===== src/rtl/lcd_pkg.sv =====
// Shared timing defaults, HD44780 command codes, FSM state encoding and the
// long-execution command detect used by the LCD bus arbiter.
package lcd_pkg;

    localparam int unsigned LCD_T_PWR   = 750000;
    localparam int unsigned LCD_T_SETUP = 5;
    localparam int unsigned LCD_T_EN    = 25;
    localparam int unsigned LCD_T_CMD   = 2500;
    localparam int unsigned LCD_T_LONG  = 82000;

    localparam logic [7:0] LCD_CMD_CLEAR      = 8'h01;
    localparam logic [7:0] LCD_CMD_HOME       = 8'h02;
    localparam logic [7:0] LCD_CMD_FUNC_SET   = 8'h38;
    localparam logic [7:0] LCD_CMD_DISP_ON    = 8'h0C;
    localparam logic [7:0] LCD_CMD_ENTRY_MODE = 8'h06;
    localparam logic [7:0] LCD_CMD_LINE1      = 8'h80;
    localparam logic [7:0] LCD_CMD_LINE2      = 8'hC0;

    typedef enum logic [2:0] {
        ST_PWRUP,
        ST_IDLE,
        ST_SETUP,
        ST_PULSE,
        ST_WAIT
    } lcd_state_e;

    // 0x03 decodes as return-home on the controller, so it also needs the long wait.
    function automatic logic lcd_is_long(input logic rs, input logic [7:0] data);
        return !rs && (data inside {LCD_CMD_CLEAR, LCD_CMD_HOME, 8'h03});
    endfunction

    function automatic int unsigned lcd_max(input int unsigned a, input int unsigned b);
        return (a > b) ? a : b;
    endfunction

endpackage


===== src/rtl/lcd_rr_arbiter.sv =====
// Round-robin winner selection with a lock owner for atomic multi-byte
// sequences; holds the priority pointer and ownership registers.
module lcd_rr_arbiter #(
    parameter int NREQ = 3
) (
    input  logic                    clk_i,
    input  logic                    reset_i,
    input  logic [NREQ-1:0]         req_i,
    input  logic [NREQ-1:0]         lock_i,
    input  logic                    take_i,
    output logic                    win_vld_o,
    output logic [$clog2(NREQ)-1:0] win_idx_o
);

    localparam int IW = $clog2(NREQ);

    logic [IW-1:0] ptr_q, ptr_d;
    logic [IW-1:0] owner_q, owner_d;
    logic          owned_q, owned_d;

    // Descending scan so the smallest offset from the pointer is assigned last and wins.
    always_comb begin
        win_vld_o = 1'b0;
        win_idx_o = ptr_q;
        if (owned_q) begin
            win_vld_o = req_i[owner_q];
            win_idx_o = owner_q;
        end else begin
            for (int k = NREQ - 1; k >= 0; k--) begin
                if (req_i[IW'((int'(ptr_q) + k) % NREQ)]) begin
                    win_vld_o = 1'b1;
                    win_idx_o = IW'((int'(ptr_q) + k) % NREQ);
                end
            end
        end
    end

    always_comb begin
        ptr_d   = ptr_q;
        owner_d = owner_q;
        owned_d = owned_q;
        if (take_i) begin
            if (lock_i[win_idx_o]) begin
                owned_d = 1'b1;
                owner_d = win_idx_o;
            end else begin
                owned_d = 1'b0;
                ptr_d   = (win_idx_o == IW'(NREQ - 1)) ? '0 : win_idx_o + 1'b1;
            end
        end
    end

    always_ff @(posedge clk_i) begin
        if (reset_i) begin
            ptr_q   <= '0;
            owner_q <= '0;
            owned_q <= 1'b0;
        end else begin
            ptr_q   <= ptr_d;
            owner_q <= owner_d;
            owned_q <= owned_d;
        end
    end

endmodule


===== src/rtl/lcd_bus_arbiter.sv =====
// Shares one HD44780 8-bit write bus between NREQ byte producers and times
// setup, enable pulse and execution wait with a single down-counter.
//
// state | meaning
// PWRUP | post-reset power-on wait, requests ignored
// IDLE  | bus free, grant the arbitration winner
// SETUP | rs/data stable, enable low
// PULSE | enable high
// WAIT  | enable low, controller executing the byte
module lcd_bus_arbiter
    import lcd_pkg::*;
#(
    parameter int          NREQ    = 3,
    parameter int unsigned T_PWR   = LCD_T_PWR,
    parameter int unsigned T_SETUP = LCD_T_SETUP,
    parameter int unsigned T_EN    = LCD_T_EN,
    parameter int unsigned T_CMD   = LCD_T_CMD,
    parameter int unsigned T_LONG  = LCD_T_LONG
) (
    input  logic              clk_i,
    input  logic              reset_i,
    input  logic [NREQ-1:0]   req_i,
    input  logic [NREQ-1:0]   req_rs_i,
    input  logic [8*NREQ-1:0] req_data_i,
    input  logic [NREQ-1:0]   req_lock_i,
    output logic [NREQ-1:0]   gnt_o,
    output logic              busy_o,
    output logic              lcd_rs_o,
    output logic              lcd_rw_o,
    output logic              lcd_en_o,
    output logic [7:0]        lcd_data_o
);

    localparam int IW = $clog2(NREQ);
    localparam int unsigned T_MAX =
        lcd_max(lcd_max(lcd_max(T_PWR, T_SETUP), lcd_max(T_EN, T_CMD)), T_LONG);
    localparam int CW = $clog2(T_MAX + 1);

    // Counter loads hold duration-1 so the terminal count of zero is the last cycle.
    localparam logic [CW-1:0] CNT_PWR   = CW'(T_PWR - 1);
    localparam logic [CW-1:0] CNT_SETUP = CW'(T_SETUP - 1);
    localparam logic [CW-1:0] CNT_EN    = CW'(T_EN - 1);
    localparam logic [CW-1:0] CNT_CMD   = CW'(T_CMD - 1);
    localparam logic [CW-1:0] CNT_LONG  = CW'(T_LONG - 1);

    lcd_state_e    state_q, state_d;
    logic [CW-1:0] cnt_q, cnt_d;
    logic          tc;

    logic [NREQ-1:0] gnt_q, gnt_d;
    logic            lcd_rs_q;
    logic [7:0]      lcd_data_q;

    logic          win_vld;
    logic [IW-1:0] win_idx;
    logic          take;

    lcd_rr_arbiter #(
        .NREQ (NREQ)
    ) u_rr (
        .clk_i     (clk_i),
        .reset_i   (reset_i),
        .req_i     (req_i),
        .lock_i    (req_lock_i),
        .take_i    (take),
        .win_vld_o (win_vld),
        .win_idx_o (win_idx)
    );

    assign take  = (state_q == ST_IDLE) && win_vld;
    assign tc    = (cnt_q == '0);
    assign gnt_d = take ? (NREQ'(1) << win_idx) : '0;

    always_ff @(posedge clk_i) begin
        if (reset_i) begin
            state_q <= ST_PWRUP;
            cnt_q   <= CNT_PWR;
        end else begin
            state_q <= state_d;
            cnt_q   <= cnt_d;
        end
    end

    always_comb begin
        state_d = state_q;
        cnt_d   = tc ? cnt_q : cnt_q - 1'b1;
        case (state_q)
            ST_PWRUP: if (tc) state_d = ST_IDLE;
            ST_IDLE: begin
                if (take) begin
                    state_d = ST_SETUP;
                    cnt_d   = CNT_SETUP;
                end
            end
            ST_SETUP: begin
                if (tc) begin
                    state_d = ST_PULSE;
                    cnt_d   = CNT_EN;
                end
            end
            ST_PULSE: begin
                if (tc) begin
                    state_d = ST_WAIT;
                    cnt_d   = lcd_is_long(lcd_rs_q, lcd_data_q) ? CNT_LONG : CNT_CMD;
                end
            end
            ST_WAIT: if (tc) state_d = ST_IDLE;
            default: begin
                state_d = ST_PWRUP;
                cnt_d   = CNT_PWR;
            end
        endcase
    end

    always_comb begin
        lcd_en_o = (state_q == ST_PULSE);
        busy_o   = (state_q != ST_IDLE);
        lcd_rw_o = 1'b0;
    end

    always_ff @(posedge clk_i) begin
        if (reset_i) begin
            gnt_q      <= '0;
            lcd_rs_q   <= 1'b0;
            lcd_data_q <= '0;
        end else begin
            gnt_q <= gnt_d;
            if (take) begin
                lcd_rs_q   <= req_rs_i[win_idx];
                lcd_data_q <= req_data_i[8*win_idx +: 8];
            end
        end
    end

    assign gnt_o      = gnt_q;
    assign lcd_rs_o   = lcd_rs_q;
    assign lcd_data_o = lcd_data_q;

endmodule


===== config.mk =====
export PLATFORM = ihp-sg13g2
export DESIGN_NAME = lcd_bus_arbiter
export DESIGN_NICKNAME = d
export VERILOG_FILES = /design/src/rtl/lcd_pkg.sv /design/src/rtl/lcd_rr_arbiter.sv /design/src/rtl/lcd_bus_arbiter.sv
export SDC_FILE = /design/constraint.sdc
export NUM_CORES = 1
export LEC_CHECK = 0
export BUFFER_PORTS_ARGS = -buffer_cell sg13g2_buf_1
export CAP_MARGIN = 20
export CORE_MARGIN = 20
export CORE_UTILIZATION = 54
export CTS_CLUSTER_DIAMETER = 200
export DETAILED_ROUTE_END_ITERATION = 10
export PLACE_DENSITY = 0.75
export SLEW_MARGIN = 10
export SYNTH_ARGS = -nofsm -noshare
export SYNTH_HDL_FRONTEND = slang
export SYNTH_SLANG_ARGS = --single-unit

===== constraint.sdc =====
create_clock -name clk_i -period 1.4 [get_ports clk_i]
set_input_delay 0 -clock clk_i [delete_from_list [all_inputs] [get_ports clk_i]]
set_output_delay 0 -clock clk_i [all_outputs]
set_load 0.01 [all_outputs]

===== ihp-sg13g2_excerpts/config.mk =====
# Excerpt of ihp-sg13g2/config.mk
# A value set with ?= is a default, which the design's own settings replace.
export DONT_USE_CELLS += \
sg13g2_lgcp_1 \
sg13g2_sighold \
sg13g2_slgcp_1 \
sg13g2_dfrbp_2
export IO_PLACER_V ?= Metal2
export IO_PLACER_H ?= Metal3
export CORE_MARGIN ?= 17.5
export PLACE_DENSITY ?= 0.65
export MIN_ROUTING_LAYER    ?= Metal2
export MAX_ROUTING_LAYER    ?= Metal5

===== ihp-sg13g2_excerpts/tech.lef =====
# Excerpt of ihp-sg13g2/lef/sg13g2_tech.lef
LAYER Metal1
  TYPE ROUTING ;
  DIRECTION HORIZONTAL ;
  PITCH 0.42 ;
  WIDTH 0.16 ;
END Metal1
LAYER Metal2
  TYPE ROUTING ;
  DIRECTION VERTICAL ;
  PITCH 0.48 ;
  WIDTH 0.20 ;
END Metal2
LAYER Metal3
  TYPE ROUTING ;
  DIRECTION HORIZONTAL ;
  PITCH 0.42 ;
  WIDTH 0.20 ;
END Metal3
LAYER Metal4
  TYPE ROUTING ;
  DIRECTION VERTICAL ;
  PITCH 0.48 ;
  WIDTH 0.20 ;
END Metal4
LAYER Metal5
  TYPE ROUTING ;
  DIRECTION HORIZONTAL ;
  PITCH 0.42 ;
  WIDTH 0.20 ;
END Metal5
# Excerpt of ihp-sg13g2/lef/sg13g2_stdcell.lef
SITE CoreSite
  CLASS CORE ;
  SIZE 0.48 BY 3.78 ;
END CoreSite

===== ihp-sg13g2_excerpts/setRC.tcl =====
# Excerpt of ihp-sg13g2/setRC.tcl
# kohm/um and pF/um, for estimates until the routed wires are extracted.
set_layer_rc -layer Metal2 -resistance 2.53519E-03 -capacitance 1.69121E-04
set_layer_rc -layer Metal3 -resistance 1.54329E-03 -capacitance 1.82832E-04
set_layer_rc -layer Metal4 -resistance 6.31424E-04 -capacitance 1.66454E-04
set_layer_rc -layer Metal5 -resistance 6.84051E-04 -capacitance 8.57431E-05
set_wire_rc -signal -resistance 2.07259E-03 -capacitance 1.73072E-04
set_wire_rc -clock -resistance 2.48603E-03 -capacitance 1.44812E-04

===== ihp-sg13g2_excerpts/cells.lib =====
/* Parts of the Liberty data used for synthesis and timing (excerpt, values as in the source).
   Cells: for some kinds of gate, the type with the most instances after synthesis of the first run.
   It also covers part of the worst setup path after synthesis of the first run. Some of that path's
   arcs have their delay table, in full. The other tables are samples, cut to their first index
   points. Everything else is left out. */
/* ihp-sg13g2/lib/sg13g2_stdcell_typ_1p20V_25C.lib */
library (sg13g2_stdcell_typ_1p20V_25C) {
  delay_model : table_lookup;
  capacitive_load_unit (1,pf);
  leakage_power_unit : "1pW";
  time_unit : "1ns";
  voltage_unit : "1V";
  nom_temperature : 25;
  nom_voltage : 1.2;
  operating_conditions (sg13g2_stdcell_typ_1p20V_25C) {
    process : 1;
    temperature : 25;
    voltage : 1.2;
  }
  lu_table_template (TIMING_DELAY_7x7ds1) {
    variable_1 : input_net_transition;
    variable_2 : total_output_net_capacitance;
  }
  power_lut_template (passive_POWER_7x1ds1) {
    variable_1 : input_transition_time;
  }
  cell (sg13g2_a21oi_1) {
    area : 9.072;
    cell_leakage_power : 114.477;
    pin (Y) {
      direction : "output";
      function : "!((A1*A2)+B1)";
    }
    pin (A1) {
      direction : "input";
      capacitance : 0.00301392;
      rise_capacitance : 0.00298592;
      fall_capacitance : 0.00304192;
    }
    pin (A2) {
      direction : "input";
      capacitance : 0.00304949;
      rise_capacitance : 0.00309582;
      fall_capacitance : 0.00300316;
    }
    pin (B1) {
      direction : "input";
      capacitance : 0.00287829;
      rise_capacitance : 0.0029488;
      fall_capacitance : 0.00280779;
    }
  }
  cell (sg13g2_dfrbpq_1) {
    area : 48.9888;
    cell_leakage_power : 510.516;
    pin (Q) {
      direction : "output";
      function : "IQ";
      timing () {
        related_pin : "CLK";
        timing_sense : non_unate;
        timing_type : rising_edge;
        cell_fall (TIMING_DELAY_7x7ds1) {
          index_1 ("0.0186, 0.0966, 0.174, 0.3294, 0.6408, 1.263, 2.5074");
          index_2 ("0.001, 0.0234, 0.039, 0.0648, 0.108, 0.18, 0.3");
          values ( \
            "0.154285, 0.209118, 0.243731, 0.300859, 0.396453, 0.555453, 0.820278", \
            "0.191894, 0.246853, 0.281603, 0.338701, 0.434144, 0.593605, 0.857955", \
            "0.217177, 0.272107, 0.306819, 0.363899, 0.459339, 0.618299, 0.883161", \
            "0.253708, 0.308658, 0.343414, 0.400468, 0.495945, 0.654813, 0.919667", \
            "0.304544, 0.359502, 0.394272, 0.451322, 0.546755, 0.705678, 0.97054", \
            "0.373717, 0.428682, 0.463415, 0.520528, 0.615938, 0.774976, 1.03977", \
            "0.460282, 0.51517, 0.549932, 0.607023, 0.702482, 0.861511, 1.12629" \
          );
        }
      }
    }
    pin (CLK) {
      direction : "input";
      capacitance : 0.00276968;
      rise_capacitance : 0.00296935;
      fall_capacitance : 0.00253673;
      internal_power () {
        rise_power (passive_POWER_7x1ds1) {
          index_1 ("0.0186, 0.0966");
          values ( \
            "0.0110468, 0.0106605" \
          );
        }
      }
    }
    pin (D) {
      direction : "input";
      capacitance : 0.00141962;
      rise_capacitance : 0.00140953;
      fall_capacitance : 0.00142972;
    }
    pin (RESET_B) {
      direction : "input";
      capacitance : 0.00508666;
      rise_capacitance : 0.00509659;
      fall_capacitance : 0.00507838;
    }
    ff (IQ,IQN) {
      clear : "RESET_B'";
      clocked_on : "CLK";
      next_state : "D";
    }
  }
  cell (sg13g2_inv_1) {
    area : 5.4432;
    cell_leakage_power : 63.0032;
    pin (Y) {
      direction : "output";
      function : "!(A)";
    }
    pin (A) {
      direction : "input";
      capacitance : 0.00286745;
      rise_capacitance : 0.0029192;
      fall_capacitance : 0.00281571;
    }
  }
  cell (sg13g2_nand3b_1) {
    area : 12.7008;
    pin (Y) {
      direction : "output";
      function : "!(!A_N*B*C)";
      timing () {
        related_pin : "B";
        timing_sense : negative_unate;
        timing_type : combinational;
        cell_fall (TIMING_DELAY_7x7ds1) {
          index_1 ("0.0186, 0.0966, 0.174, 0.3294, 0.6408, 1.263, 2.5074");
          index_2 ("0.001, 0.0234, 0.039, 0.0648, 0.108, 0.18, 0.3");
          values ( \
            "0.0562315, 0.19242, 0.285745, 0.439816, 0.697499, 1.12695, 1.84265", \
            "0.0810279, 0.225939, 0.319727, 0.47418, 0.73225, 1.16213, 1.87851", \
            "0.0980159, 0.25704, 0.352557, 0.507577, 0.765987, 1.19567, 1.91296", \
            "0.121287, 0.31072, 0.413477, 0.572987, 0.832639, 1.26295, 1.97972", \
            "0.153734, 0.397579, 0.516569, 0.692803, 0.964421, 1.39853, 2.11516", \
            "0.200712, 0.527741, 0.677613, 0.888549, 1.195, 1.65775, 2.38904", \
            "0.271947, 0.712413, 0.913553, 1.18291, 1.56147, 2.09513, 2.89043" \
          );
        }
      }
    }
    pin (A_N) {
      direction : "input";
      capacitance : 0.00222256;
      rise_capacitance : 0.00225252;
      fall_capacitance : 0.00219259;
    }
    pin (B) {
      direction : "input";
      capacitance : 0.00297309;
      rise_capacitance : 0.00307879;
      fall_capacitance : 0.00286738;
    }
    pin (C) {
      direction : "input";
      capacitance : 0.00298984;
      rise_capacitance : 0.00311115;
      fall_capacitance : 0.00286853;
    }
  }
  cell (sg13g2_nor2_1) {
    area : 7.2576;
    cell_leakage_power : 82.9235;
    pin (Y) {
      direction : "output";
      function : "!(A+B)";
    }
    pin (A) {
      direction : "input";
      capacitance : 0.00304068;
      rise_capacitance : 0.00301218;
      fall_capacitance : 0.00306918;
    }
    pin (B) {
      direction : "input";
      capacitance : 0.00291906;
      rise_capacitance : 0.00299277;
      fall_capacitance : 0.00284534;
    }
  }
  cell (sg13g2_o21ai_1) {
    area : 9.072;
    cell_leakage_power : 126.64;
    pin (Y) {
      direction : "output";
      function : "!((A1+A2)*B1)";
    }
    pin (A1) {
      direction : "input";
      capacitance : 0.00337155;
      rise_capacitance : 0.00346418;
      fall_capacitance : 0.00327892;
    }
    pin (A2) {
      direction : "input";
      capacitance : 0.0033406;
      rise_capacitance : 0.00352754;
      fall_capacitance : 0.00315366;
    }
    pin (B1) {
      direction : "input";
      capacitance : 0.00320963;
      rise_capacitance : 0.00329962;
      fall_capacitance : 0.00311964;
    }
  }
  cell (sg13g2_or2_1) {
    area : 9.072;
    pin (X) {
      direction : "output";
      function : "(A+B)";
      timing () {
        related_pin : "B";
        timing_sense : positive_unate;
        timing_type : combinational;
        cell_fall (TIMING_DELAY_7x7ds1) {
          index_1 ("0.0186, 0.0966, 0.174, 0.3294, 0.6408, 1.263, 2.5074");
          index_2 ("0.001, 0.0234, 0.039, 0.0648, 0.108, 0.18, 0.3");
          values ( \
            "0.0860163, 0.150795, 0.186651, 0.244755, 0.340859, 0.500857, 0.767174", \
            "0.117977, 0.183621, 0.219802, 0.277703, 0.373874, 0.533891, 0.800031", \
            "0.140645, 0.207804, 0.244218, 0.302437, 0.398807, 0.558768, 0.825166", \
            "0.173712, 0.24389, 0.280525, 0.338969, 0.435678, 0.595908, 0.862273", \
            "0.219241, 0.296161, 0.333912, 0.39195, 0.488291, 0.648049, 0.914875", \
            "0.278542, 0.368128, 0.406942, 0.465618, 0.561354, 0.720658, 0.987016", \
            "0.355177, 0.464747, 0.507278, 0.568846, 0.667107, 0.827075, 1.09223" \
          );
        }
      }
    }
    pin (A) {
      direction : "input";
      capacitance : 0.00246875;
      rise_capacitance : 0.0024593;
      fall_capacitance : 0.00247819;
    }
    pin (B) {
      direction : "input";
      capacitance : 0.00229712;
      rise_capacitance : 0.00234896;
      fall_capacitance : 0.00224527;
    }
  }
}

---- Word-level counts from Yosys, hierarchy flattened ----
Cells that the tools add are included.
Widths: inputs -> output; s select.
word-level totals
  input bits .............................. 35
  word-level logic and storage cells ...... 84
  flip-flop bits (word level) ............. 40
  output and inout port bits .............. 15
cells by class
  div/mod/pow operators ................... 3
  eq/ne operators ......................... 13
  shift-type cells ........................ 2
  bitwise logic cells ..................... 2
  $lt $le $gt $ge ......................... 5
  $add $sub $neg .......................... 4
  reduce and logical (&&, ||, !) cells .... 11
  muxes and demuxes ....................... 36
operators by type and width
  kind                   count
  $mux 20                4
  $pmux 20 s4            1
  $mod 32x3->32 const B  2
  $mod 3x3->32 const B   1
  $shiftx 24x6->8        1
  $logic_not 20->1       1
  $sub 20x1->20 const B  1
  $mux 17                1
  $eq 8x2->1 const B     2
  $mux 1                 14
  $bmux 1 s2             6
  $lt 2x4->1 const B     3
  $mux 3                 4
  $pmux 3 s4             1
  $mux 2                 5
  $eq 8x1->1 const B     1
  $eq 3x2->1 const B     2
  $lt 2x3->1 const B     2
  $ne 2x1->1 const B     2
  $ne 2x2->1 const B     2
  $reduce_and 2->1       2
  $reduce_and 4->1       1
  $reduce_or 2->1        2
  $add 2x1->3 const B    1
  other kinds (12)       14

---- Depth between registers and ports, before layout ----
Gate-level depths: netlist of the first run.
  depth in word-level cells ............... 13
  depth in mapped cells ................... 8
  mapped depth without buffers ............ 6

---- Hierarchy ----
Synthesis of the first run repeated with hierarchy kept, for this count alone.
unflattened totals
  cells, all modules ...................... 261
  area total of the unflattened synthesis .. 4191.2 um^2
by module, submodules not included
  module           times used  cells each  area an instance (um^2)
  lcd_bus_arbiter  1           205         3461.8
  lcd_rr_arbiter   1           56          729.4

---- Worst setup path after synthesis of the first run ----
No wires, ideal clock.
  path kind ............................... flip-flop to flip-flop
  from .................................... register cnt_q[0]
  to ...................................... register cnt_q[11]
  data required time ...................... 1.271 ns
  stages on the path, launching flop included .. 7
  arrival time ............................ 1.130 ns
  path slack .............................. 0.140 ns
  library setup time ...................... 0.129 ns
  cells stage by stage .................... dfrbpq_1 > nor4_2 > nand4_1 > nor3_2 > nand3b_1 > or2_1 > o21ai_1
between the ends
  longest elaborated chain between the ends .. 4
  elaborated cells on any way between the ends .. 7
  classes of those cells .................. add/sub: 1; mux: 5; reduce/logical: 1
ends and longest elaborated chain
  what                                               line                                                                  RTL
  start, declared                                    lcd_bus_arbiter.sv:47                                                 logic [CW-1:0] cnt_q, cnt_d;
  start signal, assigned                             lcd_bus_arbiter.sv:80                                                 cnt_q <= cnt_d;
  $sub 20x1->20 or $logic_not 20->1 (tied branches)  lcd_bus_arbiter.sv:86, lcd_bus_arbiter.sv:71
  $mux 20                                            lcd_bus_arbiter.sv:86                                                 cnt_d = tc ? cnt_q : cnt_q - 1'b1;
  $mux 20, on equally long branches                  lcd_bus_arbiter.sv:90, lcd_bus_arbiter.sv:96, lcd_bus_arbiter.sv:102
  $pmux 20 s4 *                                      lcd_bus_arbiter.sv:87                                                 case (state_q)
Mark *: on every way between the ends. The rest lies on a longest branch, timed or not.
A chain may end at the register's enable or synchronous reset.

---- Worst setup path after layout of the first run ----
  from .................................... register cnt_q[3]
  to ...................................... register state_q[1]
between the ends
  longest elaborated chain between the ends .. 3
  elaborated cells on any way between the ends .. 5
  classes of those cells .................. eq/ne: 3; reduce/logical: 2
ends and longest elaborated chain
  what                                                       line                   RTL
  $logic_not 20->1 *                                         lcd_bus_arbiter.sv:71  assign tc = (cnt_q == '0);
  $ne 2x2->1 (no source line) or $ne 2x1->1 (tied branches)  n/a
  $reduce_and 4->1 (no source line) *                        n/a
  end signal, assigned                                       lcd_bus_arbiter.sv:79  state_q <= state_d;
  end, declared                                              lcd_bus_arbiter.sv:46  lcd_state_e state_q, state_d;
Marks and branches as above.

---- The excerpt's cells in the synthesized netlist of the first run ----
cells by type
  library cell                   count  total area (um^2)
  dfrbpq_1                       40     1959.6
  o21ai_1                        29     263.1
  nor2_1                         21     152.4
  inv_1                          19     103.4
  a21oi_1                        18     163.3
  or2_1                          8      72.6
  nand3b_1                       1      12.7
  types not in the excerpt (23)  139    1483.6
  total                          275    4210.7

---- Cell delays on the worst setup path before layout of the first run ----
No wires, ideal clock.
launch
  path kind ............................... flip-flop to flip-flop
  launch clock arrival .................... 0.0000 ns
arc by arc
  library cell  timing arc  edges         input transition (ns)  load (pF)  arc delay (ns)  arrival at the output (ns)
  dfrbpq_1      CLK -> Q    rise -> fall  0.0000                 0.0211     0.1945          0.1945
  nor4_2        A -> Y      fall -> rise  0.0721                 0.0187     0.2350          0.4295
  nand4_1       A -> Y      rise -> fall  0.2167                 0.0108     0.2012          0.6306
  nor3_2        B -> Y      fall -> rise  0.1782                 0.0248     0.2195          0.8501
  nand3b_1      B -> Y      rise -> fall  0.1992                 0.0047     0.1291          0.9792
  or2_1         B -> X      fall -> fall  0.0869                 0.0031     0.1202          1.0994
  o21ai_1       B1 -> Y     fall -> rise  0.0296                 0.0014     0.0310          1.1304
end of the path
  arrival time ............................ 1.1304 ns
  data required time ...................... 1.2705 ns
  path slack .............................. 0.1401 ns

==> results of run 1 <==
critical path: stages (launching register included):
cell	delay, ns
dfrbpq_1	0.20
nor4_2	0.22
nand4_1	0.21
nor3_2	0.21
buf_1	0.16
nand2_1	0.07
a22oi_1	0.09
nor3_1	0.05
power groups by stage:
stage	Combinational (uW)	Sequential (uW)	Clock [uW]
floorplan	68.6	1520	0
finish	149	1510	474
global route	165	1510	529
CTS	140	1510	489
global placement	117	1520	0
detailed placement	118	1520	0
registers in the layout (all words and copies together) (netlist names):
name / count
cnt_q: 20
gnt_o: 3
lcd_data_o: 8
lcd_rs_o: 1
state_q: 3
u_rr.owned_q: 1
u_rr.owner_q: 2
u_rr.ptr_q: 2
metrics by stage:
stage	utilization [%]	power [uW]	worst slack, ns
2_1_floorplan	-	1590	0.140
3_3_place_gp	68.6	1640	0.0753
3_5_place_dp	68.6	1640	0.0400
4_1_cts	73.3	2140	0.0195
5_1_grt	74.4	2200	0.00300
6_report	74.4	2130	0.0856
worst max-delay path by stage:
| stage | startpoint | cells past startpoint | slack [ns] | to |
|---|---|---|---|---|
| floorplan | cnt_q[0] | 6 | 0.14 | cnt_q[11] |
| global placement | cnt_q[6] | 7 | 0.08 | state_q[1] |
| detailed placement | cnt_q[6] | 7 | 0.04 | state_q[1] |
| CTS | cnt_q[8] | 7 | 0.02 | state_q[1] |
| global route | u_rr.owner_q[1] | 8 | 0.003 | lcd_data_o[6] |
| finish | cnt_q[3] | 7 | 0.09 | state_q[1] |
cell usage in the layout (no fill, tap or decap), types with 2 or more instances in the layout:
| cell type | n |
|---|---|
| o21ai_1 | 29 |
| nand2_1 | 13 |
| nand2b_1 | 9 |
| nand3_1 | 8 |
| dlygate4sd3_1 | 14 |
| a22oi_1 | 15 |
| buf_4 | 9 |
| tiehi | 40 |
| dfrbpq_1 | 39 |
| buf_2 | 6 |
| and2_1 | 10 |
| nor4_2 | 3 |
| xnor2_1 | 8 |
| a221oi_1 | 12 |
| buf_1 | 70 |
| nor3_2 | 2 |
| a21oi_1 | 18 |
| nor2b_1 | 7 |
| a21o_1 | 2 |
| xor2_1 | 5 |
| nor2_1 | 20 |
| inv_1 | 19 |
| nor4_1 | 4 |
| or2_1 | 8 |
| and3_1 | 2 |
| buf_8 | 3 |
| nor3_1 | 15 |
| mux2_1 | 5 |
layer usage:
| layer | global-route usage, % | share of wire (%) | up-vias |
|---|---|---|---|
| Metal1 | - | - | 1220 |
| Metal2 | 19.4 | 54 | 1025 |
| Metal3 | 11.6 | 43 | 54 |
| Metal4 | 0 | 3.0 | 2 |
| Metal5 | 0 | 0.31 | - |
timing repair:
action / in CTS / in global routing
hold buffers: 13 / 1
setup endpoints to repair: 0 / 29
setup buffers: 0 / 3
resized for setup: 0 / 7
hold endpoints to repair: 9 / 1
area by class of cell:
cell class,count,share of cell area (%)
flip-flops and latches,40,36.1
repair buffers,93,15.9
tie cells,41,5.48
clock buffers,9,2.40
inverters,19,1.90
multi-input cells,202,38.3
logic make-up after synthesis:
group,after synthesis,share of synthesized area (%)
multiplexers,5,2.15
XOR/XNOR,13,4.48
flip-flops,40,46.5
buffers and inverters,31,4.70
AO/OA/AOI/OAI,77,19.1
other,2,0.345
AND/OR/NAND/NOR,107,22.7
==> results_dict.tcl, run 1 <==
set metrics [dict create \
    outcome "finished clean" \
    placed_area_sq_mm 0.00501 \
    gp_congestion 0.563 \
    hold_end "lcd_rs_o" \
    fillers 365 \
    fmaxAchievable_mhz 761 \
    drtIter0Drc 148 \
    dr_wl_metal4_microns 260 \
    portBuffers 48 \
    finClkSkew_ns 0.00608 \
    slew_viol_final 0 \
    initial_utilization_pct 57.7 \
    powerDensity_mw_per_mm2 392 \
    power_frac_seq_pct 70.8 \
    hold_start "req_rs_i[1]" \
    fin_crit_sh_pct 93.9 \
    vias 2301 \
    fp.coreArea_sq_mm 0.00730 \
    ios 50 \
    cts_tree "done" \
    regToRegEndpoint "state_q[1]" \
    p_switching_uw 323 \
    grt_pass1_vias 2321 \
    fin_nets 441 \
    fin_setup_tns_ns 0 \
    yosysUniqueCellTypes 30 \
    clock_latency_ns 0.22 \
    peakVddDrop_v 0.00400 \
    ys_seq_elements 40 \
    ys.flop_type "dfrbpq_1" \
    relSlewSlack_pct 89.8 \
    crit_required_ns 1.50 \
    leakage_uw 0.140 \
    yosysWarnings 1 \
    synthTopCellsByArea "dfrbpq_1 (47%), o21ai_1 (6.2%), a221oi_1 (4.1%)" \
    drt_wl_total_microns 8750 \
    p_sw_share_pct 15.2 \
    rsz0062_at_grt "false" \
    reg2reg_slack_ns 0.09 \
    grt_overflow_total 0 \
    ant_nets 0 \
    nWellTaps 0 \
    drive_above_1_share_pct 6.93 \
    numClockSinks 40 \
    drv_fanout 0 \
    hold_path_depth 3 \
    viasPerCell 5.70 \
    setup_viol 0 \
    yosysTopAreaCell "dfrbpq_1" \
    synth_area_sq_mm 0.00421 \
    antenna_found_initial 0 \
    hold_class "input pin to flop" \
    wirelength_metal2_microns 4740 \
    cts.clk_slew.worst_paths_ns 0.04 \
    diodes 0 \
    design_area_sq_mm 0.00543 \
    htreeDepth 3 \
    cp_max_fo 5 \
    p_int_uw 1810 \
    netlist_instances 275 \
    cts_made_buffers 9 \
    grt_start_max_net_pins 9 \
    timing.final.crit_period_ns 1.31 \
    grt_usage_pct 7.50 \
    die_w_microns 128 \
    hold_violations 0 \
    dp_hpwl_microns 6760 \
    yosysMostFrequentCell "dfrbpq_1" \
    synth_top_area_share_pct 46.5 \
    grt_pass1_wl_microns 13900 \
    crit_type "flop to flop" \
    design.die.area_sq_mm 0.0165 \
    dr.pass1.iters 4 \
    avgRoutedWirePerCell_microns 21.7 \
    rows 22 \
    syn_to_final_growth_pct 29.0 \
    multiInputGateArea_sq_mm 0.00208 \
    drc 0 \
    cts_buffer_depth 2 \
    arrival_ns 1.41 \
    cp-start-kind "flop" \
    die_y_microns 128 \
    seq_area_sq_mm 0.00196 \
    syn_avg_cell_area_sq_um 15.3 \
    cts-root-buf "buf_4" \
    yosysSeqAreaShare_pct 46.5 \
    tightest_slew_ns 0.256 \
    pwr-share-comb_pct 7.0 \
    r2r_cells 7 \
    dp_cells 378 \
    critPathCaptureType "flop" \
    worstReg2RegStart "cnt_q[3]" \
    maxCapViolations 0 \
    power_frac_clock_pct 22.2 \
    worst_hold_slack_ns 0.0115 \
    metal3WireLength_microns 3720 \
    synthTopCellsByCount "dfrbpq_1 (40), o21ai_1 (29), nor2_1 (21)" \
    final_cells 404 \
]
Note: power is estimated with default switching activity, not from simulation.
==> inputs of run 2 (changes only) <==
--- a/config.mk
+++ b/config.mk
@@ -5,13 +5,15 @@
 export SDC_FILE = /design/constraint.sdc
 export NUM_CORES = 1
 export LEC_CHECK = 0
+export ABC_AREA = 1
 export BUFFER_PORTS_ARGS = -buffer_cell sg13g2_buf_1
 export CAP_MARGIN = 20
 export CORE_MARGIN = 20
-export CORE_UTILIZATION = 54
+export CORE_UTILIZATION = 30
 export CTS_CLUSTER_DIAMETER = 200
 export DETAILED_ROUTE_END_ITERATION = 10
-export PLACE_DENSITY = 0.75
+export HOLD_SLACK_MARGIN = 0.08
+export PLACE_DENSITY = 0.45
 export SLEW_MARGIN = 10
 export SYNTH_ARGS = -nofsm -noshare
 export SYNTH_HDL_FRONTEND = slang
==> run 2 against run 1 <==
Hold slack better by 0.11 ns. Global-route usage down 2.3 points. Core utilization down 31 points. Combinational power rose to 7.4 times the previous value. Flip-flop and latch count unchanged. Largest power group unchanged. Critical path depth up 4. Final area up 6.4%. Routed wire length up 2.2%. Worst setup slack worse by 0.029 ns.
==> results_dict.tcl, run 2 <==
set metrics [dict create \
    dp_cells 403 \
    yosysMostFrequentCell "dfrbpq_1" \
    hold_class "input pin to flop" \
    grt_start_max_net_pins 9 \
    fp.coreArea_sq_mm 0.0133 \
    netlist_instances 299 \
    pwr-share-comb_pct 30.8 \
    die_w_microns 158 \
    relSlewSlack_pct 92.8 \
    regToRegEndpoint "cnt_q[0]" \
    drv_fanout 0 \
    htreeDepth 3 \
    synthTopCellsByCount "dfrbpq_1 (40), nand2_1 (38), nor2_1 (38)" \
    yosysUniqueCellTypes 28 \
    numClockSinks 40 \
    cpMaxStageDelayCell "dfrbpq_2" \
    crit_required_ns 1.51 \
    max_stage_delay_ns 0.20 \
    ant_nets 0 \
    arrival_ns 1.45 \
    drtIter0Drc 69 \
    power_frac_seq_pct 55.0 \
    design.die.area_sq_mm 0.0248 \
    cp-start-kind "flop" \
    initial_utilization_pct 31.2 \
    largest_reg_flops 20 \
    drive_above_1_share_pct 10.9 \
    critPathCaptureType "flop" \
    diodes 0 \
    vias 2274 \
    outcome "finished clean" \
    avgRoutedWirePerCell_microns 19.5 \
    hold_violations 0 \
    hold_start "req_lock_i[2]" \
    leakage_uw 0.486 \
    slew_viol_final 0 \
    gp_congestion 0.544 \
    synth_area_sq_mm 0.00415 \
    synth_top_area_share_pct 47.2 \
    grt_pass1_vias 2363 \
    grt_pass1_wl_microns 14300 \
    dr.pass1.iters 4 \
    cts_made_buffers 9 \
    yosysWarnings 1 \
    final_cell_mix "buf_1 (80), tiehi (40), dfrbpq_1 (38), nand2_1 (35), nor2_1 (35)" \
    power_frac_clock_pct 14.1 \
    p_sw_share_pct 27.3 \
    largest_register "cnt_q" \
    reg2reg_slack_ns 0.06 \
    final_util_pct 43.6 \
    final_common_cell "buf_1" \
    syn_to_final_growth_pct 39.5 \
    crit_path_cell_trace "nor3_2, nand3_1, nor2_2, nand2b_2, nor2_2, nand3b_1, nand2_2, buf_1, nand2_2, nand2b_1, nand2_1" \
    rows 30 \
    crit_type "flop to flop" \
    design_area_sq_mm 0.00578 \
    fin_nets 495 \
    r2r_cells 11 \
    cts_buffer_depth 2 \
    cp_max_fo 6 \
    worst_hold_slack_ns 0.117 \
    ys_seq_elements 40 \
    grt_usage_pct 5.16 \
    ios 50 \
    dp_hpwl_microns 6840 \
    hold_path_depth 6 \
    peakVddDrop_v 0.00578 \
    drc 0 \
    cts-root-buf "buf_4" \
    finClkSkew_ns 0.00595 \
    timing.final.crit_period_ns 1.34 \
    worstReg2RegStart "cnt_q[2]" \
    grt_overflow_total 0 \
    placed_area_sq_mm 0.00491 \
    nWellTaps 0 \
    portBuffers 48 \
    p_int_uw 2600 \
    syn_avg_cell_area_sq_um 13.9 \
    rsz0062_at_grt "true" \
    power.total_uw 3570 \
    synthTopCellsByArea "dfrbpq_1 (47%), nand2_1 (6.6%), nor2_1 (6.6%)" \
    fmaxAchievable_mhz 745 \
    cts.clk_slew.worst_paths_ns 0.04 \
    clock_latency_ns 0.23 \
    viasPerCell 4.97 \
    cts_tree "done" \
    ys.flop_type "dfrbpq_1" \
    drt_wl_total_microns 8950 \
    maxCapViolations 0 \
    hold_end "u_rr.owner_q[0]" \
    powerDensity_mw_per_mm2 617 \
    p_switching_uw 975 \
    yosysTopAreaCell "dfrbpq_1" \
    yosysSeqAreaShare_pct 47.2 \
    antenna_found_initial 0 \
    setup_viol 0 \
    die_y_microns 158 \
    fin_crit_sh_pct 95.9 \
    tightest_slew_ns 0.180 \
    final_cells 458 \
]
run 2: changes by cell type after synthesis, sizes merged, moves of 7 or more:
cell    before  now
a22oi       15    1
nand2       13   40
a221oi      12    0
o21ai       29   22
nor2        21   40
nor2b        7   26
nor3        17   10
inv         19   31
nand3        8   22
run 2: cell families (layout without fill, tap and decap cells):
logic type / after synthesis / after routing / share of synthesized area [%]
AND/OR/NAND/NOR: 176 / 176 / 36.4
XOR/XNOR: 6 / 6 / 2.10
AO/OA/AOI/OAI: 36 / 36 / 7.92
buffers and inverters: 39 / 159 / 5.95
flip-flops: 40 / 40 / 47.2
other: 2 / 41 / 0.350
run 2: what timing repair did:
| action | in CTS | in global routing |
|---|---|---|
| hold buffers | 28 | 0 |
| gates resized for setup | 2 | 28 |
| endpoints found under the setup margin | 5 | 29 |
| setup buffers | 0 | 18 |
| pin swaps | 0 | 8 |
| gates cloned | 0 | 0 |
| hold endpoints to repair | 12 | 0 |
run 2: power groups by stage:
stage | registers, uW | logic, uW | clock network, uW
finish | 1970 | 1100 | 505
global route | 1990 | 1240 | 579
CTS | 1960 | 997 | 531
detailed placement | 1980 | 942 | 0
global placement | 1980 | 946 | 0
floorplan | 1970 | 646 | 0
run 2: routing by layer:
layer,up-vias,GRT usage [%],routed length [microns]
Metal5,-,0,0
Metal4,0,0,66
Metal1,1280,-,-
Metal3,22,8.74,4090
Metal2,972,12.3,4790
run 2: worst max path at each step:
| stage | slack (ns) | start | end | cells after the start |
|---|---|---|---|---|
| floorplan | 0.05 | cnt_q[0] | cnt_q[1] | 11 |
| global placement | -0.01 | u_rr.ptr_q[1] | lcd_rs_o | 11 |
| detailed placement | -0.02 | u_rr.ptr_q[1] | lcd_rs_o | 11 |
| CTS | 0.004 | cnt_q[0] | cnt_q[11] | 9 |
| global route | -0.05 | cnt_q[2] | cnt_q[0] | 11 |
| finish | 0.06 | cnt_q[2] | cnt_q[0] | 11 |
run 2: metrics by stage:
stage               setup TNS, ns  setup WS (ns)
finish                          0         0.0568
global route               -0.400        -0.0513
CTS                             0        0.00385
detailed placement        -0.0388        -0.0200
global placement          -0.0103        -0.0103
floorplan                       0         0.0452
run 2: critical path, delay by kind of cell, from the launching register on:
kind,cells,cell delay [ns]
simple gates,10,0.93
buf+inv,1,0.10
flops,1,0.20
run 2: area by class of cell:
class / count / area [sq um]
fill: 873 / 7500
sequential: 40 / 1960
clock buffer: 9 / 131
timing repair buffer: 119 / 1170
inverter: 31 / 178
tie: 41 / 298
multi-input combinational: 218 / 2040
==> inputs of run 3 (changes only) <==
--- a/config.mk
+++ b/config.mk
@@ -8,11 +8,14 @@
 export ABC_AREA = 1
 export BUFFER_PORTS_ARGS = -buffer_cell sg13g2_buf_1
 export CAP_MARGIN = 20
+export CORE_ASPECT_RATIO = 0.9
 export CORE_MARGIN = 20
 export CORE_UTILIZATION = 30
 export CTS_CLUSTER_DIAMETER = 200
 export DETAILED_ROUTE_END_ITERATION = 10
+export GPL_TIMING_DRIVEN = 0
 export HOLD_SLACK_MARGIN = 0.08
+export MAX_ROUTING_LAYER = Metal4
 export PLACE_DENSITY = 0.45
 export SLEW_MARGIN = 10
 export SYNTH_ARGS = -nofsm -noshare
==> run 3 against run 2 <==
The flow now finishes with violations (setup timing). Hold slack improved by 0.0018 ns. Flip-flop and latch count is the same. Worst setup slack worse by 0.068 ns. Sequential share of layout area down 0.70 points. Combinational power increased by 15%. Die area barely moved. Fmax is 4.8% lower. Clock skew fell by 0.0010 ns. Critical path depth fell by 1. Global-route usage up 2.1 points. Critical path type unchanged. Largest power group unchanged. Highest routed layer unchanged.
==> results_dict.tcl, run 3 (synthesis results as in run 2) <==
set metrics [dict create \
    cts_tree "done" \
    hold_path_depth 4 \
    largest_register "cnt_q" \
    design.die.area_sq_mm 0.0248 \
    arrival_ns 1.50 \
    grt_usage_pct 7.25 \
    final_common_cell "buf_1" \
    syn_to_final_growth_pct 42.7 \
    viasPerCell 4.87 \
    final_cell_mix "buf_1 (81), tiehi (40), dfrbpq_1 (36), nand2_1 (32), nor2_1 (32)" \
    power.total_uw 3710 \
    cp_max_fo 4 \
    violations "setup timing" \
    cp-start-kind "flop" \
    largest_reg_flops 20 \
    peakVddDrop_v 0.00679 \
    maxCapViolations 0 \
    fp.coreArea_sq_mm 0.0131 \
    crit_type "flop to flop" \
    drive_above_1_share_pct 14.1 \
    fin_ws_ns -0.0114 \
    setup_viol 5 \
    dp_hpwl_microns 7080 \
    seq_area_sq_mm 0.00197 \
    crit_required_ns 1.49 \
    diodes 0 \
    fin_nets 499 \
    drc 0 \
    cts.clk_slew.worst_paths_ns 0.04 \
    use_metal4_pct 0 \
    cts_buffer_depth 2 \
    slew_viol_final 0 \
    rsz0062_at_grt "true" \
    die_w_microns 164 \
    grt_start_max_net_pins 9 \
    drtIter0Drc 65 \
    multiInputGateArea_sq_mm 0.00207 \
    nWellTaps 0 \
    tightest_slew_ns 0.211 \
    htreeDepth 3 \
    hold_class "input pin to flop" \
    vias 2252 \
    cts_made_buffers 9 \
    portBuffers 48 \
    grt_pass1_vias 2405 \
    gr-max-usage-layer "Metal2" \
    ios 50 \
    avgRoutedWirePerCell_microns 20.4 \
    grt_pass1_wl_microns 14700 \
    hold_violations 0 \
    fin_crit_sh_pct 101 \
    critPathCaptureType "flop" \
    gp_congestion 0.661 \
    fillers 860 \
    grt_use_metal2_pct 11.8 \
    drv_fanout 0 \
    drt_wl_total_microns 9440 \
    dr.pass1.iters 4 \
    r2r_cells 10 \
    fmaxAchievable_mhz 709 \
    finClkSkew_ns 0.00491 \
    numClockSinks 40 \
    ant_nets 0 \
    initial_utilization_pct 31.8 \
    antenna_found_initial 0 \
    fin_setup_tns_ns -0.0428 \
    metal3_usage_pct 9.37 \
    cts-root-buf "buf_4" \
    die_y_microns 152 \
    clock_latency_ns 0.22 \
    outcome "finished with violations" \
    powerDensity_mw_per_mm2 627 \
    leakage_uw 0.465 \
    timing.final.crit_period_ns 1.41 \
    relSlewSlack_pct 91.6 \
    grt_overflow_total 0 \
    rows 28 \
]
-- run 3: changes by cell type in the layout (fill, tap and decap cells not counted), moves of 3 or more --
| cell | previous run | this run |
|---|---|---|
| nor2_1 | 35 | 32 |
| nand2_2 | 5 | 8 |
| a21oi_2 | 2 | 7 |
| nand2_1 | 35 | 32 |
| buf_4 | 10 | 15 |
| a21oi_1 | 11 | 6 |
| nor2_2 | 5 | 8 |
-- run 3: critical path, stage by stage (launching register included) --
cell and delay [ns]:
dfrbpq_2 0.19, nor3_2 0.14, nand3_1 0.16, buf_1 0.14, nor2_2 0.09, nand3_1 0.14
nor2b_2 0.11, nand2b_1 0.10, xnor2_1 0.09, nand2_1 0.08, o21ai_1 0.04
-- run 3: final timing paths --
kind / start / endpoint / slack [ns]
worst min register to register: cnt_q[19] / cnt_q[19] / 0.30
worst min-delay path: req_data_i[9] / lcd_data_o[1] / 0.12
worst max register to register: cnt_q[1] / cnt_q[11] / -0.01
worst max-delay path: cnt_q[1] / cnt_q[11] / -0.01
-- run 3: repair_timing --
item / 4_1_cts / 5_1_grt
endpoints found under the hold margin: 10 / 0
pin swaps: 9 / 9
cloned: 0 / 0
hold buffers: 26 / 0
resized for setup: 20 / 32
setup endpoints to repair: 34 / 36
setup buffers: 25 / 11
-- run 3: final cells by class --
type / instances / share of cell area [%]
buffer: 6 / 1.07
clock buffer: 9 / 2.21
inverter: 31 / 3.04
multi-input combinational: 218 / 35.0
sequential: 40 / 33.2
tie: 41 / 5.03
timing repair buffer: 117 / 20.4
-- run 3: metrics by stage --
stage | utilization [%] | instances | setup WS [ns] | hold WS (ns) | cell area [sq um]
after global routing | 45.3 | 462 | -0.150 | 0.141 | 5920
final | 45.3 | 462 | -0.0114 | 0.119 | 5920
after floorplan | - | 338 | 0.0452 | 0.117 | 4430
after detailed placement | 37.1 | 395 | -0.500 | 0.215 | 4840
after CTS | 43.6 | 452 | -0.0181 | 0.0950 | 5690
after global placement | 36.6 | 386 | -0.287 | 0.209 | 4780
-- run 3: per-layer routing --
metal / routed length [microns] / share of wire (%)
Metal2: 4960 / 53
Metal3: 4380 / 46
Metal4: 107 / 1.1
Metal5: 0 / 0
-- run 3: power by group --
group          switching (uW)  internal, uW  total, uW
registers                 109          1860       1960
logic                     655           603       1260
clock network             252           236        487
total                    1020          2690       3710
